[src/rtl/dmem_access_arbiter_pkg.sv]
// Shared types for the data-memory arbiter: widths, RV32 func3 encodings, FSM states.
// Split-access states exist only when DMEM_MISALIGN_SPLIT_EN is defined.
package dmem_access_arbiter_pkg;

  localparam int AddrWidth  = 32;
  localparam int DataWidth  = 32;
  localparam int Func3Width = 3;

  localparam logic [Func3Width-1:0] F3_B  = 3'd0;
  localparam logic [Func3Width-1:0] F3_H  = 3'd1;
  localparam logic [Func3Width-1:0] F3_W  = 3'd2;
  localparam logic [Func3Width-1:0] F3_BU = 3'd4;
  localparam logic [Func3Width-1:0] F3_HU = 3'd5;

`ifdef DMEM_MISALIGN_SPLIT_EN
  typedef enum logic [2:0] {
    ST_IDLE   = 3'd0,
    ST_ACCESS = 3'd1,
    ST_RESP   = 3'd2,
    ST_SPLIT  = 3'd3,
    ST_FIN    = 3'd4
  } state_t;
`else
  typedef enum logic [1:0] {
    ST_IDLE   = 2'd0,
    ST_ACCESS = 2'd1,
    ST_RESP   = 2'd2
  } state_t;
`endif

  // Unsigned loads have no store counterpart.
  function automatic logic f3_illegal(input logic we, input logic [Func3Width-1:0] f3);
    case (f3)
      F3_B, F3_H, F3_W: return 1'b0;
      F3_BU, F3_HU:     return we;
      default:          return 1'b1;
    endcase
  endfunction

  function automatic logic f3_misaligned(input logic [Func3Width-1:0] f3, input logic [1:0] a);
    return ((f3[1:0] == 2'd1) && a[0]) || ((f3 == F3_W) && (a != 2'b00));
  endfunction

endpackage

[src/rtl/dmem_rr_arb.sv]
// Two-way round-robin grant; the pointer moves to the port that was not granted.
// Combinational grant, pointer updates only on a grant while enabled.
module dmem_rr_arb (
  input  logic       clk,
  input  logic       rst,
  input  logic [1:0] req,
  input  logic       advance,
  output logic [1:0] gnt
);

  logic rr_q, rr_d;

  always_comb begin
    gnt  = 2'b00;
    rr_d = rr_q;
    if (advance) begin
      if (req == 2'b11) gnt = rr_q ? 2'b10 : 2'b01;
      else              gnt = req;
    end
    if (|gnt) rr_d = ~gnt[1];
  end

  always_ff @(posedge clk or posedge rst) begin
    if (rst) rr_q <= 1'b0;
    else     rr_q <= rr_d;
  end

endmodule

[src/rtl/dmem_access_arbiter.sv]
// Round-robin sharing of the data memory between LSU (m0) and loader (m1); DMEM_MISALIGN_SPLIT_EN splits misaligned h/w.
// Latency: accept N, memory N+1, rvalid N+2 (illegal: N+1; split: N+2+bytes); one request per 3 cycles.
// Backpressure: ready only in IDLE; an ungranted port holds its request and retries.
module dmem_access_arbiter
  import dmem_access_arbiter_pkg::*;
#(
  parameter int ADDR_W    = AddrWidth,
  parameter int DATA_W    = DataWidth,
  parameter int MEM_BYTES = 4096
) (
  input  logic                  clk,
  input  logic                  rst,
  input  logic                  m0_valid,
  output logic                  m0_ready,
  input  logic                  m0_we,
  input  logic [ADDR_W-1:0]     m0_addr,
  input  logic [DATA_W-1:0]     m0_wdata,
  input  logic [Func3Width-1:0] m0_func3,
  output logic                  m0_rvalid,
  output logic [DATA_W-1:0]     m0_rdata,
  output logic                  m0_err,
  input  logic                  m1_valid,
  output logic                  m1_ready,
  input  logic                  m1_we,
  input  logic [ADDR_W-1:0]     m1_addr,
  input  logic [DATA_W-1:0]     m1_wdata,
  input  logic [Func3Width-1:0] m1_func3,
  output logic                  m1_rvalid,
  output logic [DATA_W-1:0]     m1_rdata,
  output logic                  m1_err,
  output logic [ADDR_W-1:0]     memAddr,
  output logic                  memWriteEnable,
  output logic [DATA_W-1:0]     memWriteData,
  output logic [Func3Width-1:0] func3,
  input  logic [DATA_W-1:0]     memReadData
);

  typedef struct packed {
    logic                  we;
    logic [ADDR_W-1:0]     addr;
    logic [DATA_W-1:0]     wdata;
    logic [Func3Width-1:0] func3;
  } req_t;

  state_t                state_q, state_d;
  logic                  port_q, port_d;
  logic                  ld_q, ld_d;
  logic                  err_q, err_d;
  logic [DATA_W-1:0]     rdata_q, rdata_d;
  logic [ADDR_W-1:0]     mem_addr_q, mem_addr_d;
  logic                  mem_we_q, mem_we_d;
  logic [DATA_W-1:0]     mem_wdata_q, mem_wdata_d;
  logic [Func3Width-1:0] mem_func3_q, mem_func3_d;

  logic [1:0] arb_gnt;
  req_t       in_req;
  logic       in_mis, in_oor, in_bad;

  dmem_rr_arb u_arb (
    .clk     (clk),
    .rst     (rst),
    .req     ({m1_valid, m0_valid}),
    .advance (state_q == ST_IDLE),
    .gnt     (arb_gnt)
  );

  assign in_req = arb_gnt[1] ? req_t'{m1_we, m1_addr, m1_wdata, m1_func3}
                             : req_t'{m0_we, m0_addr, m0_wdata, m0_func3};
  assign in_mis = f3_misaligned(in_req.func3, in_req.addr[1:0]);

`ifdef DMEM_MISALIGN_SPLIT_EN
  req_t        req_q, req_d;
  logic [1:0]  cnt_q, cnt_d, cnt_inc, last_idx;
  logic [2:0]  last_off;
  logic [ADDR_W:0] last_byte;

  // Range is judged on the final byte so a split access is all-or-nothing.
  assign last_off  = (in_req.func3[1:0] == 2'd2) ? 3'd3 : (in_req.func3[1:0] == 2'd1) ? 3'd1 : 3'd0;
  assign last_byte = {1'b0, in_req.addr} + {{(ADDR_W-2){1'b0}}, last_off};
  assign in_oor    = last_byte >= (ADDR_W+1)'(MEM_BYTES);
  assign in_bad    = f3_illegal(in_req.we, in_req.func3) || in_oor;
  assign cnt_inc   = cnt_q + 2'd1;
  assign last_idx  = (req_q.func3 == F3_W) ? 2'd3 : 2'd1;
`else
  assign in_oor = in_req.addr >= ADDR_W'(MEM_BYTES);
  assign in_bad = f3_illegal(in_req.we, in_req.func3) || in_oor || in_mis;
`endif

  always_comb begin
    state_d     = state_q;
    port_d      = port_q;
    ld_d        = ld_q;
    err_d       = err_q;
    rdata_d     = rdata_q;
    mem_addr_d  = '0;
    mem_we_d    = 1'b0;
    mem_wdata_d = '0;
    mem_func3_d = '0;
`ifdef DMEM_MISALIGN_SPLIT_EN
    req_d = req_q;
    cnt_d = cnt_q;
`endif
    case (state_q)
      ST_IDLE: begin
        if (|arb_gnt) begin
          port_d  = arb_gnt[1];
          ld_d    = ~in_req.we;
          err_d   = in_bad;
          rdata_d = '0;
`ifdef DMEM_MISALIGN_SPLIT_EN
          req_d = in_req;
          cnt_d = 2'd0;
`endif
          if (in_bad) begin
            state_d = ST_RESP;
`ifdef DMEM_MISALIGN_SPLIT_EN
          end else if (in_mis) begin
            state_d     = ST_SPLIT;
            mem_addr_d  = in_req.addr;
            mem_we_d    = in_req.we;
            mem_wdata_d = DATA_W'(in_req.wdata[7:0]);
            mem_func3_d = in_req.we ? F3_B : F3_BU;
`endif
          end else begin
            state_d     = ST_ACCESS;
            mem_addr_d  = in_req.addr;
            mem_we_d    = in_req.we;
            mem_wdata_d = in_req.wdata;
            mem_func3_d = in_req.func3;
          end
        end
      end
      ST_ACCESS: begin
        if (ld_q) rdata_d = memReadData;
        state_d = ST_RESP;
      end
      ST_RESP: state_d = ST_IDLE;
`ifdef DMEM_MISALIGN_SPLIT_EN
      ST_SPLIT: begin
        if (ld_q) rdata_d[{cnt_q, 3'b000} +: 8] = memReadData[7:0];
        if (cnt_q == last_idx) begin
          state_d = ST_FIN;
        end else begin
          cnt_d       = cnt_inc;
          mem_addr_d  = req_q.addr + ADDR_W'(cnt_inc);
          mem_we_d    = req_q.we;
          mem_wdata_d = DATA_W'(req_q.wdata[{cnt_inc, 3'b000} +: 8]);
          mem_func3_d = req_q.we ? F3_B : F3_BU;
        end
      end
      ST_FIN: begin
        if (req_q.func3 == F3_H)  rdata_d = {{(DATA_W-16){rdata_q[15]}}, rdata_q[15:0]};
        if (req_q.func3 == F3_HU) rdata_d = {{(DATA_W-16){1'b0}}, rdata_q[15:0]};
        state_d = ST_RESP;
      end
`endif
      default: state_d = ST_IDLE;
    endcase
  end

  always_ff @(posedge clk or posedge rst) begin
    if (rst) begin
      state_q     <= ST_IDLE;
      port_q      <= 1'b0;
      ld_q        <= 1'b0;
      err_q       <= 1'b0;
      rdata_q     <= '0;
      mem_addr_q  <= '0;
      mem_we_q    <= 1'b0;
      mem_wdata_q <= '0;
      mem_func3_q <= '0;
    end else begin
      state_q     <= state_d;
      port_q      <= port_d;
      ld_q        <= ld_d;
      err_q       <= err_d;
      rdata_q     <= rdata_d;
      mem_addr_q  <= mem_addr_d;
      mem_we_q    <= mem_we_d;
      mem_wdata_q <= mem_wdata_d;
      mem_func3_q <= mem_func3_d;
    end
  end

`ifdef DMEM_MISALIGN_SPLIT_EN
  always_ff @(posedge clk or posedge rst) begin
    if (rst) begin
      req_q <= '0;
      cnt_q <= 2'd0;
    end else begin
      req_q <= req_d;
      cnt_q <= cnt_d;
    end
  end
`endif

  assign memAddr        = mem_addr_q;
  assign memWriteEnable = mem_we_q;
  assign memWriteData   = mem_wdata_q;
  assign func3          = mem_func3_q;

  assign m0_ready  = (state_q == ST_IDLE);
  assign m1_ready  = (state_q == ST_IDLE);
  assign m0_rvalid = (state_q == ST_RESP) && !port_q;
  assign m1_rvalid = (state_q == ST_RESP) && port_q;
  assign m0_rdata  = m0_rvalid ? rdata_q : '0;
  assign m1_rdata  = m1_rvalid ? rdata_q : '0;
  assign m0_err    = m0_rvalid && err_q;
  assign m1_err    = m1_rvalid && err_q;

endmodule
[config.mk]
export PLATFORM = asap7
export DESIGN_NAME = dmem_access_arbiter
export DESIGN_NICKNAME = d
export VERILOG_FILES = /design/src/rtl/dmem_access_arbiter_pkg.sv /design/src/rtl/dmem_rr_arb.sv /design/src/rtl/dmem_access_arbiter.sv
export SDC_FILE = /design/constraint.sdc
export NUM_CORES = 1
export LEC_CHECK = 0
export ABC_AREA = 1
export BUFFER_PORTS_ARGS = -buffer_cell BUFx2_ASAP7_75t_R
export CORE_ASPECT_RATIO = 0.7
export CORE_MARGIN = 2
export CORE_UTILIZATION = 45
export CORNER = TC
export CTS_BUF_LIST = BUFx16f_ASAP7_75t_R
export DETAILED_ROUTE_END_ITERATION = 8
export GPL_ROUTABILITY_DRIVEN = 0
export HOLD_SLACK_MARGIN = 2.0
export PLACE_DENSITY = 0.84
export REMOVE_ABC_BUFFERS = 1
export SYNTH_ARGS = -nofsm -noshare
export SYNTH_HDL_FRONTEND = slang
export SYNTH_SLANG_ARGS = --single-unit
export TNS_END_PERCENT = 30
[constraint.sdc]
# times in ps, capacitances in fF
create_clock -name clk -period 590 [get_ports clk]
set_clock_uncertainty 20 [all_clocks]
set_input_delay 29.5 -clock clk [delete_from_list [all_inputs] [get_ports clk]]
set_output_delay 29.5 -clock clk [all_outputs]
set_load 0.5 [all_outputs]
==> run metrics, run 1 <==
outcome=finished clean; Critical R2R Launch=state_q[0]$_DFFE_PP0P_; H-tree depth=3; post-CTS sizing=0; dpl ws=110.2 ps; WP data required=611 ps; vias in the first global route=between 6000 and 7000; Data arrival, critical path=509 ps; DRC Markers=0; Synth Cell Area=between 70 and 80 sq um; M3 WL=between 1 and 1.5 mm; Max Cap Violations=0; CTS Buffer Depth=2; Final nets=around 1300; Slew @ Worst Pin=roughly 230 ps; root buffer cell=BUFx16f; area share of and/or/nand/nor cells after synthesis=0.2821; Ys Warns=1; Total GRT Usage=0.09526; ys flop type=DFFASRHQNx1; clock latency on the worst-skew pair=48 ps; register area share after synthesis=0.4274; final setup fails=0; vias=6911; Slew Limit Fails=0; postcts setup bufs=0; Adder-Cell Fraction of Synth Area=0; critical path endpoint category=flop; Finished Layout Cells=1171; kind of critical path=reg2reg; area grow syn2layout=50.27%; port bufs=between 200 and 300; Antenna Nets Post-Route=0; chip width=19.56 microns; leakage=90.46 nW; ys async rst share=1.000; Syn Area/Cell=roughly 0.13 sq um; Crit. Startpoint=state_q[0]$_DFFE_PP0P_; layout cell share with drive strength beyond 1=0.5059; Clock transition at path regs=approximately 11 ps; Slew HR=0.2788; total die area=291.3 sq um; RSZ-0062 raised after global routing=false; final worst path period need=488.4 ps; complex-gate fraction of the synthesized area=0.1684; Max VDD drop=roughly 2500 uV; total gr overflow=0; cell count after placement=1006; synth cell count leaders=INVx1 (109), DFFASRHQNx1 (86), AND2x2 (70), NOR2x1 (70), BUFx2 (46); Ports=310; top post-synthesis cells by area=DFFASRHQNx1 (43%), AND2x2 (8.0%), NOR2x1 (8.0%); post-synthesis xor/xnor area fraction=0; first-pass GRT wire length=3.554 mm; hold crit path type=in2async; drt first pass iters=4; post-detail-place hpwl=1.829 mm; WL M2=714 microns; Hold Fails Final Rpt=0; largest family of logic cells by synthesized area=simple AND/OR/NAND/NOR gates; worst-path maximum fanout=44; crit share post-route=0.8278; Initial Utilization=0.4674; final total power=0.0003931 W; Ant. Diodes=0; CP startpoint kind=flop; most frequent cell after synthesis=INVx1; Fmax=slightly above 2000 MHz; Yosys reg bits=86; min setup slack post-route=101.6 ps; TritonCTS Buffers=9; Power Dens Cells=3429 nW/um^2; cell count after synthesis=583; Post-CTS Hold Buffers=150; clock sinks=86; Unique masters post-synth=24; CTS tree=built; Die H=between 10 and 15 microns; initial DRC count=84; area leader, netlist=DFFASRHQNx1; Synth top area share=0.4274; core box area=~160 sq um; WL/cell=2.026 microns; vias per cell=5.902; pin count of the biggest net entering global routing=45; Routed WL=2.372 mm; Rows=39; M4 WL post-DR=between 300 and 400 microns
## logic make-up (layout without fill, tap and decap cells)
group                  after synthesis  count (layout)
and+or+nand+nor                    221             221
DFF                                 86              86
other                                2             106
AOI/OAI and AO/OA                  110             110
buffers and inverters              164             570
## cells in the final DEF (no fill, tap or decap), drive strengths merged
cell type,synthesis,layout
NAND2,20,20
BUF,54,454
AND2,71,71
NAND3,11,11
TIEHI,1,86
DFFASRHQN,86,86
TIELO,1,20
AO22,32,32
AND3,36,36
NOR2,82,82
OR2,1,1
OA21,1,1
AO21,15,15
INV,110,116
AOI21,35,35
OAI21,27,27
## where the power goes
group / switching, W / internal (W) / total (W)
Combinational: 0.0000648 / 0.0000518 / 0.000117
Sequential: 0.00000172 / 0.0000988 / 0.000101
Clock: 0.0000685 / 0.000107 / 0.000176
## worst max-delay path, stage by stage, from the launching register on
cell and delay (ps):
DFFASRHQNx1 77, AND2x2 48, BUFx3 63, AO21x1 36
NAND2x1 13, AND2x2 25, NOR2x2 13, NOR2x2 14
NAND3x2 69, BUFx10 62, NOR2x1 19
## routing by layer
layer	share of wire	GRT usage	vias up
M4	0.16	0.06077	177
M3	0.47	0.1876	585
M6	0	0	0
M2	0.30	0.1798	3472
M1	-	-	2677
M7	0	0	-
M5	0.071	0.04133	0
## sequential cells by signal, indices dropped and copies added (netlist names)
signal and count:
err_q 1, port_q 1, memWriteEnable 1, func3 3, u_arb.rr_q 1, state_q 2, rdata_q 32, ld_q 1
memAddr 12, memWriteData 32
## area by class of cell
cell class,count,area [sq um]
multi-input cells,331,34.37
tie cells,106,4.636
fillers,779,48.57
flip-flops and latches,86,32.60
well taps,78,2.274
clock inverters,6,0.3791
inverters,110,4.841
repair buffers,445,32.64
clock buffers,9,2.887
## path summary, 6_finish.rpt
kind / cells past startpoint / slack, ps / endpoint
max in group asynchronous: 3 / 393 / memWriteData[19]$_DFF_PP0_
worst max-delay path: 10 / 102 / memWriteData[28]$_DFF_PP0_
worst min register to register: 2 / 50 / rdata_q[5]$_DFFE_PP0P_
worst min-delay path: 2 / 0.04 / rdata_q[10]$_DFFE_PP0P_
min in group clk: 3 / 4 / rdata_q[10]$_DFFE_PP0P_
worst max register to register: 10 / 102 / memWriteData[28]$_DFF_PP0_
## through the flow
step	hold WS, ps	area [sq um]	setup TNS, ps	util
after global placement	34.91	100.4	0	0.6154
after floorplan	17.85	76.43	-4153	-
after global routing	2.450	114.6	0	0.7024
final	0.04482	114.6	0	0.7024
after detailed placement	35.12	100.4	0	0.6154
after CTS	2.043	114.6	0	0.7024
Note: power is estimated with default switching activity, not from simulation.
==> run 2, diff against run 1 <==
--- a/config.mk
+++ b/config.mk
@@ -9,7 +9,7 @@
 export BUFFER_PORTS_ARGS = -buffer_cell BUFx2_ASAP7_75t_R
 export CORE_ASPECT_RATIO = 0.7
 export CORE_MARGIN = 2
-export CORE_UTILIZATION = 45
+export CORE_UTILIZATION = 43
 export CORNER = TC
 export CTS_BUF_LIST = BUFx16f_ASAP7_75t_R
 export DETAILED_ROUTE_END_ITERATION = 8
==> constraint.sdc (replaced) <==
# times in ps, capacitances in fF
create_clock -name clk -period 445 [get_ports clk]
set_clock_uncertainty 20 [all_clocks]
set_input_delay 22.25 -clock clk [delete_from_list [all_inputs] [get_ports clk]]
set_output_delay 22.25 -clock clk [all_outputs]
set_load 0.5 [all_outputs]
==> run 2 against run 1 <==
Compared with the run above:
- clock power is 40% higher
- cell count is 5.2% higher
- cell area is 4.2% higher
- sequential cell count stayed put
- fmax is 16% higher
- critical path type unchanged
==> run metrics, run 2 (same netlist as run 1, synthesis figures left out) <==
Final Cell Area=119.5 sq um; CTS Buffer Depth=2; CP top delay family=simple AND/OR/NAND/NOR gates; WHS=~4.4 ps; Placed Area=about 100 sq um; total gr overflow=0; CP peak stage delay=approximately 80 ps; initial DRC count=107; vias per cell=5.937; final worst path period need=419.8 ps; most frequent cells in the layout=BUFx2 (488), INVx1 (108), DFFASRHQNx1 (86), TIEHIx1 (86); final setup fails=0; outcome=finished clean; hold crit path type=in2reg; critical-path cell list=AND2x2 > NAND2x2 > NOR2x1 > NOR2x1 > NOR2x1 > NAND2x1 > NOR2x1 > NAND3x2 > BUFx3 > NOR2x1; Max VDD drop=around 3400 uV; core box area=roughly 170 sq um; port bufs=289; CTS tree=built; pin count of the biggest net entering global routing=48; root buffer cell=BUFx16f; commonest non-fill, non-tap cell in the layout=BUFx2; Fmax=about 2400 MHz; Rows=40; Power Dens Cells=4563 nW/um^2; chip width=19.92 microns; Ant. Diodes=0; worst-path maximum fanout=17; Slew Limit Fails=0; Hold Fails Final Rpt=0; WL/cell=~2 microns; Final nets=about 1300; most used cell, CP=NOR2x1; leakage=approximately 96 nW; RSZ-0062 raised after global routing=false; FF/Latch Area=32.60 sq um; clock latency on the worst-skew pair=47 ps; Die H=15.14 microns; Antenna Nets Post-Route=0; critical path endpoint category=flop; worst path bufs/invs=1; crit share post-route=0.9434; DRC Markers=0; post-CTS sizing=0; Slew @ Worst Pin=between 200 and 250 ps; Max Cap Violations=0; Ports=310; Slowest-stage cell, CP=DFFASRHQNx1; Finished Layout Cells=1232; vias=7314; H-tree depth=3; kind of critical path=reg2reg; fillers=778; total die area=between 300 and 400 sq um; first-pass GRT wire length=3.807 mm; vias in the first global route=7196; Clock transition at path regs=13 ps; Setup TNS Final=0 ps; Data arrival, critical path=441 ps; multi-input logic area=~34 sq um; clock sinks=86; post-detail-place hpwl=1.893 mm; Routed WL=2.531 mm; drt first pass iters=4; Total GRT Usage=0.09909; Initial Utilization=0.4464; TritonCTS Buffers=9; cell count after placement=1017; Slew HR=0.3125; WP data required=between 400 and 500 ps; layout cell share with drive strength beyond 1=0.5321; area grow syn2layout=56.59%; CP startpoint kind=flop
==> run 2: path summary, 6_finish.rpt <==
| path | slack [ps] | endpoint | from | depth (start not counted) |
|---|---|---|---|---|
| setup / recovery | 25 | func3[0]$_DFF_PP0_ | state_q[0]$_DFFE_PP0P_ | 10 |
| hold reg to reg | 50 | rdata_q[14]$_DFFE_PP0P_ | rdata_q[14]$_DFFE_PP0P_ | 2 |
| hold / removal | 4 | memWriteData[22]$_DFF_PP0_ | m1_wdata[22] | 5 |
| max in group asynchronous | 257 | memWriteData[19]$_DFF_PP0_ | rst | 4 |
| min in group asynchronous | 14 | rdata_q[9]$_DFFE_PP0P_ | rst | 3 |
| setup reg to reg | 25 | func3[0]$_DFF_PP0_ | state_q[0]$_DFFE_PP0P_ | 10 |
==> run 2: area by class of cell <==
class / instances / area share
clock buffer: 9 / 0.02417
clock inverter: 7 / 0.005126
inverter: 110 / 0.04052
multi-input combinational: 331 / 0.2877
sequential: 86 / 0.2729
tap: 80 / 0.01953
tie: 106 / 0.03881
timing repair buffer: 503 / 0.3112
==> run 2: timing repair <==
action	in CTS	in global routing
hold buffers	199	0
setup buffers	0	0
endpoints found under the hold margin	85	0
==> run 2: through the flow <==
stage	setup WS [ps]	total power [W]	utilization
after floorplan	-231.0	0.0002170	-
after global placement	37.36	0.0002609	0.5937
after detailed placement	29.03	0.0002618	0.5937
after CTS	26.61	0.0005452	0.6991
after global routing	10.57	0.0005636	0.6991
final	25.18	0.0005451	0.6991
==> run 2: power breakdown <==
group	switching [W]	internal (W)	total, W	leakage [nW]
Sequential	0.00000230	0.000131	0.000133	12.2
Combinational	0.0000897	0.0000765	0.000166	78.6
Clock	0.0000993	0.000146	0.000246	5.32
==> run 2: layer usage <==
metal  global-route usage  wire length, microns  vias up
M5                0.04883                   227        6
M7               0.002857                     9        -
M2                 0.1874                   755     3699
M1                      -                     -     2794
M3                 0.1979                  1174      609
M4                0.05125                   364      202
M6              0.0002011                     0        4
==> run 2: worst register-to-register path: cells and delay by family (launching register included) <==
kind	cells	stage delay, ps
DFF	1	79
and+or+nand+nor	9	263
buffers and inverters	1	52
==> run 3, diff against run 2 <==
--- a/config.mk
+++ b/config.mk
@@ -5,17 +5,16 @@
 export SDC_FILE = /design/constraint.sdc
 export NUM_CORES = 1
 export LEC_CHECK = 0
-export ABC_AREA = 1
 export BUFFER_PORTS_ARGS = -buffer_cell BUFx2_ASAP7_75t_R
 export CORE_ASPECT_RATIO = 0.7
 export CORE_MARGIN = 2
-export CORE_UTILIZATION = 43
+export CORE_UTILIZATION = 42
 export CORNER = TC
 export CTS_BUF_LIST = BUFx16f_ASAP7_75t_R
 export DETAILED_ROUTE_END_ITERATION = 8
 export GPL_ROUTABILITY_DRIVEN = 0
 export HOLD_SLACK_MARGIN = 2.0
-export PLACE_DENSITY = 0.84
+export PLACE_DENSITY = 0.83
 export REMOVE_ABC_BUFFERS = 1
 export SYNTH_ARGS = -nofsm -noshare
 export SYNTH_HDL_FRONTEND = slang
==> run 3 against run 2 <==
Compared with the run above:
- count of clock-buffer cells in the layout unchanged
- cell count down 11%
- register-to-register slack better by 9 ps
- combinational power down 8%
- worst hold slack worse by 0.45 ps
- fmax up 2.2%
- non-clock buffer count down 77
- sequential power about the same
- largest power group unchanged
- highest routed layer is now M5
==> run metrics, run 3 <==
Syn Area/Cell=0.1310 sq um; area leader, netlist=DFFASRHQNx1; Antenna Nets Post-Route=0; most frequent cells in the layout=BUFx2 (416), INVx1 (90), DFFASRHQNx1 (86), TIEHIx1 (86), NOR2x1 (68); area grow syn2layout=50.94%; ys flop type=DFFASRHQNx1; worst-path maximum fanout=43; Initial Utilization=0.4360; postcts setup bufs=0; Slowest-stage cell, CP=DFFASRHQNx1; vias=6986; clock latency on the worst-skew pair=roughly 47 ps; top post-synthesis cells by area=DFFASRHQNx1 (46%), NOR2x1 (8.4%), AND3x1 (6.9%); top routing layer in use=M5; cell count after placement=roughly 960; Slew @ Worst Pin=between 200 and 250 ps; crit share post-route=0.9234; WL/cell=2.172 microns; fillers=874; WL M2=roughly 740 microns; Data arrival, critical path=418 ps; layout cell share with drive strength beyond 1=0.4912; pin count of the biggest net entering global routing=50; Routed WL=2.385 mm; commonest non-fill, non-tap cell in the layout=BUFx2; Power Dens Cells=slightly below 5000 nW/um^2; Ant. Diodes=0; CP peak stage delay=between 80 and 90 ps; initial DRC count=167; final setup fails=0; Die H=14.89 microns; WP data required=~450 ps; clock sinks=86; H-tree depth=3; core box area=~160 sq um; total gr overflow=0; min setup slack post-route=34.11 ps; Max VDD drop=2802 uV; first-pass GRT wire length=3.600 mm; Final nets=1187; vias per cell=6.362; worst path bufs/invs=1; M3 WL=1.043 mm; most frequent cell after synthesis=INVx1; CTS Buffer Depth=2; Fmax=2434 MHz; root buffer cell=BUFx16f; ys async rst share=1.000; final worst path period need=410.9 ps; final total power=0.0005247 W; Yosys reg bits=86; leakage=83.46 nW; chip width=a little under 20 microns; CTS tree=built; Clock transition at path regs=11 ps; reg2reg setup slack=around 34 ps; DRC Markers=0; Hold Fails Final Rpt=0; Finished Layout Cells=between 1000 and 1500; post-detail-place hpwl=approximately 1.8 mm; Ports=310; vias in the first global route=6646; port bufs=289; kind of critical path=reg2reg; drt first pass iters=4; dpl ws=48.27 ps; RSZ-0062 raised after global routing=false; critical path endpoint category=flop; Unique masters post-synth=28; Rows=39; cell count after synthesis=543; TritonCTS Buffers=9; outcome=finished clean; Synth Cell Area=around 71 sq um; register area share after synthesis=0.4582; M4 WL post-DR=396 microns; hold crit path type=in2reg; post-CTS sizing=0; Total GRT Usage=0.09573; Slew Limit Fails=0; CP top delay family=simple AND/OR/NAND/NOR gates; Synth top area share=0.4582; Post-CTS Hold Buffers=127; critical-path cell list=AND3x1 > NAND2x2 > OR4x1 > AOI211x1 > BUFx6f > AND4x2; total die area=a little under 300 sq um; Ys Warns=1; synth cell count leaders=INVx1 (90), DFFASRHQNx1 (86), NOR2x1 (68); Max Cap Violations=0; Slew HR=0.3266; CP startpoint kind=flop
## run 3: kinds of logic (layout without fill, tap and decap cells)
| kind of cell | after synthesis | after routing | synth area share |
|---|---|---|---|
| other cells | 2 | 106 | 0.001230 |
| flops | 86 | 86 | 0.4582 |
| buf+inv | 159 | 532 | 0.1326 |
| compound gates | 98 | 98 | 0.1408 |
| simple gates | 198 | 198 | 0.2672 |
## run 3: cell type report
type                    instances  area (sq um)  area share
inverters                      90         3.966     0.03693
clock inverters                 7        0.5103    0.004752
multi-input cells             296         29.03      0.2703
clock buffers                   9         2.887     0.02688
repair buffers                426         31.49      0.2932
tie cells                     106         4.636     0.04317
flip-flops and latches         86         32.60      0.3036
well taps                      78         2.274     0.02118
## run 3: worst min-delay path: stages
cell and delay (ps):
BUFx2 15, AND3x1 14, AO21x1 17, AND4x2 17
## run 3: worst paths after layout
| kind | depth (start not counted) | startpoint | endpoint |
|---|---|---|---|
| min reg2reg | 1 | port_q$_DFFE_PP0P_ | port_q$_DFFE_PP0P_ |
| min in group asynchronous | 4 | rst | rdata_q[14]$_DFFE_PP0P_ |
| max in group asynchronous | 5 | rst | memAddr[6]$_DFF_PP0_ |
| max reg2reg | 6 | state_q[1]$_DFFE_PP0P_ | memWriteData[30]$_DFF_PP0_ |
| max | 6 | state_q[1]$_DFFE_PP0P_ | memWriteData[30]$_DFF_PP0_ |
| min | 4 | m1_wdata[14] | memWriteData[14]$_DFF_PP0_ |
## run 3: stage by stage
stage / hold WS (ps) / area (sq um) / setup TNS, ps / utilization
floorplan: 13.20 / 70.20 / -12108 / -
finish: 3.970 / 107.4 / 0 / 0.6581
detailed placement: 30.17 / 94.74 / 0 / 0.5805
global placement: 29.92 / 94.74 / 0 / 0.5805
CTS: 2.048 / 107.4 / 0 / 0.6581
global route: 2.787 / 107.4 / 0 / 0.6581
## run 3: where the power goes
group,switching (W),internal (W),leakage [nW]
combinational,0.0000840,0.0000678,66.1
clock,0.0000947,0.000144,5.14
sequential,0.00000276,0.000131,12.2
## run 3: metal layers
| layer | vias up | GRT usage |
|---|---|---|
| M6 | 0 | 0 |
| M4 | 181 | 0.06674 |
| M7 | - | 0 |
| M1 | 2655 | - |
| M2 | 3534 | 0.1831 |
| M5 | 0 | 0.04952 |
| M3 | 616 | 0.1762 |
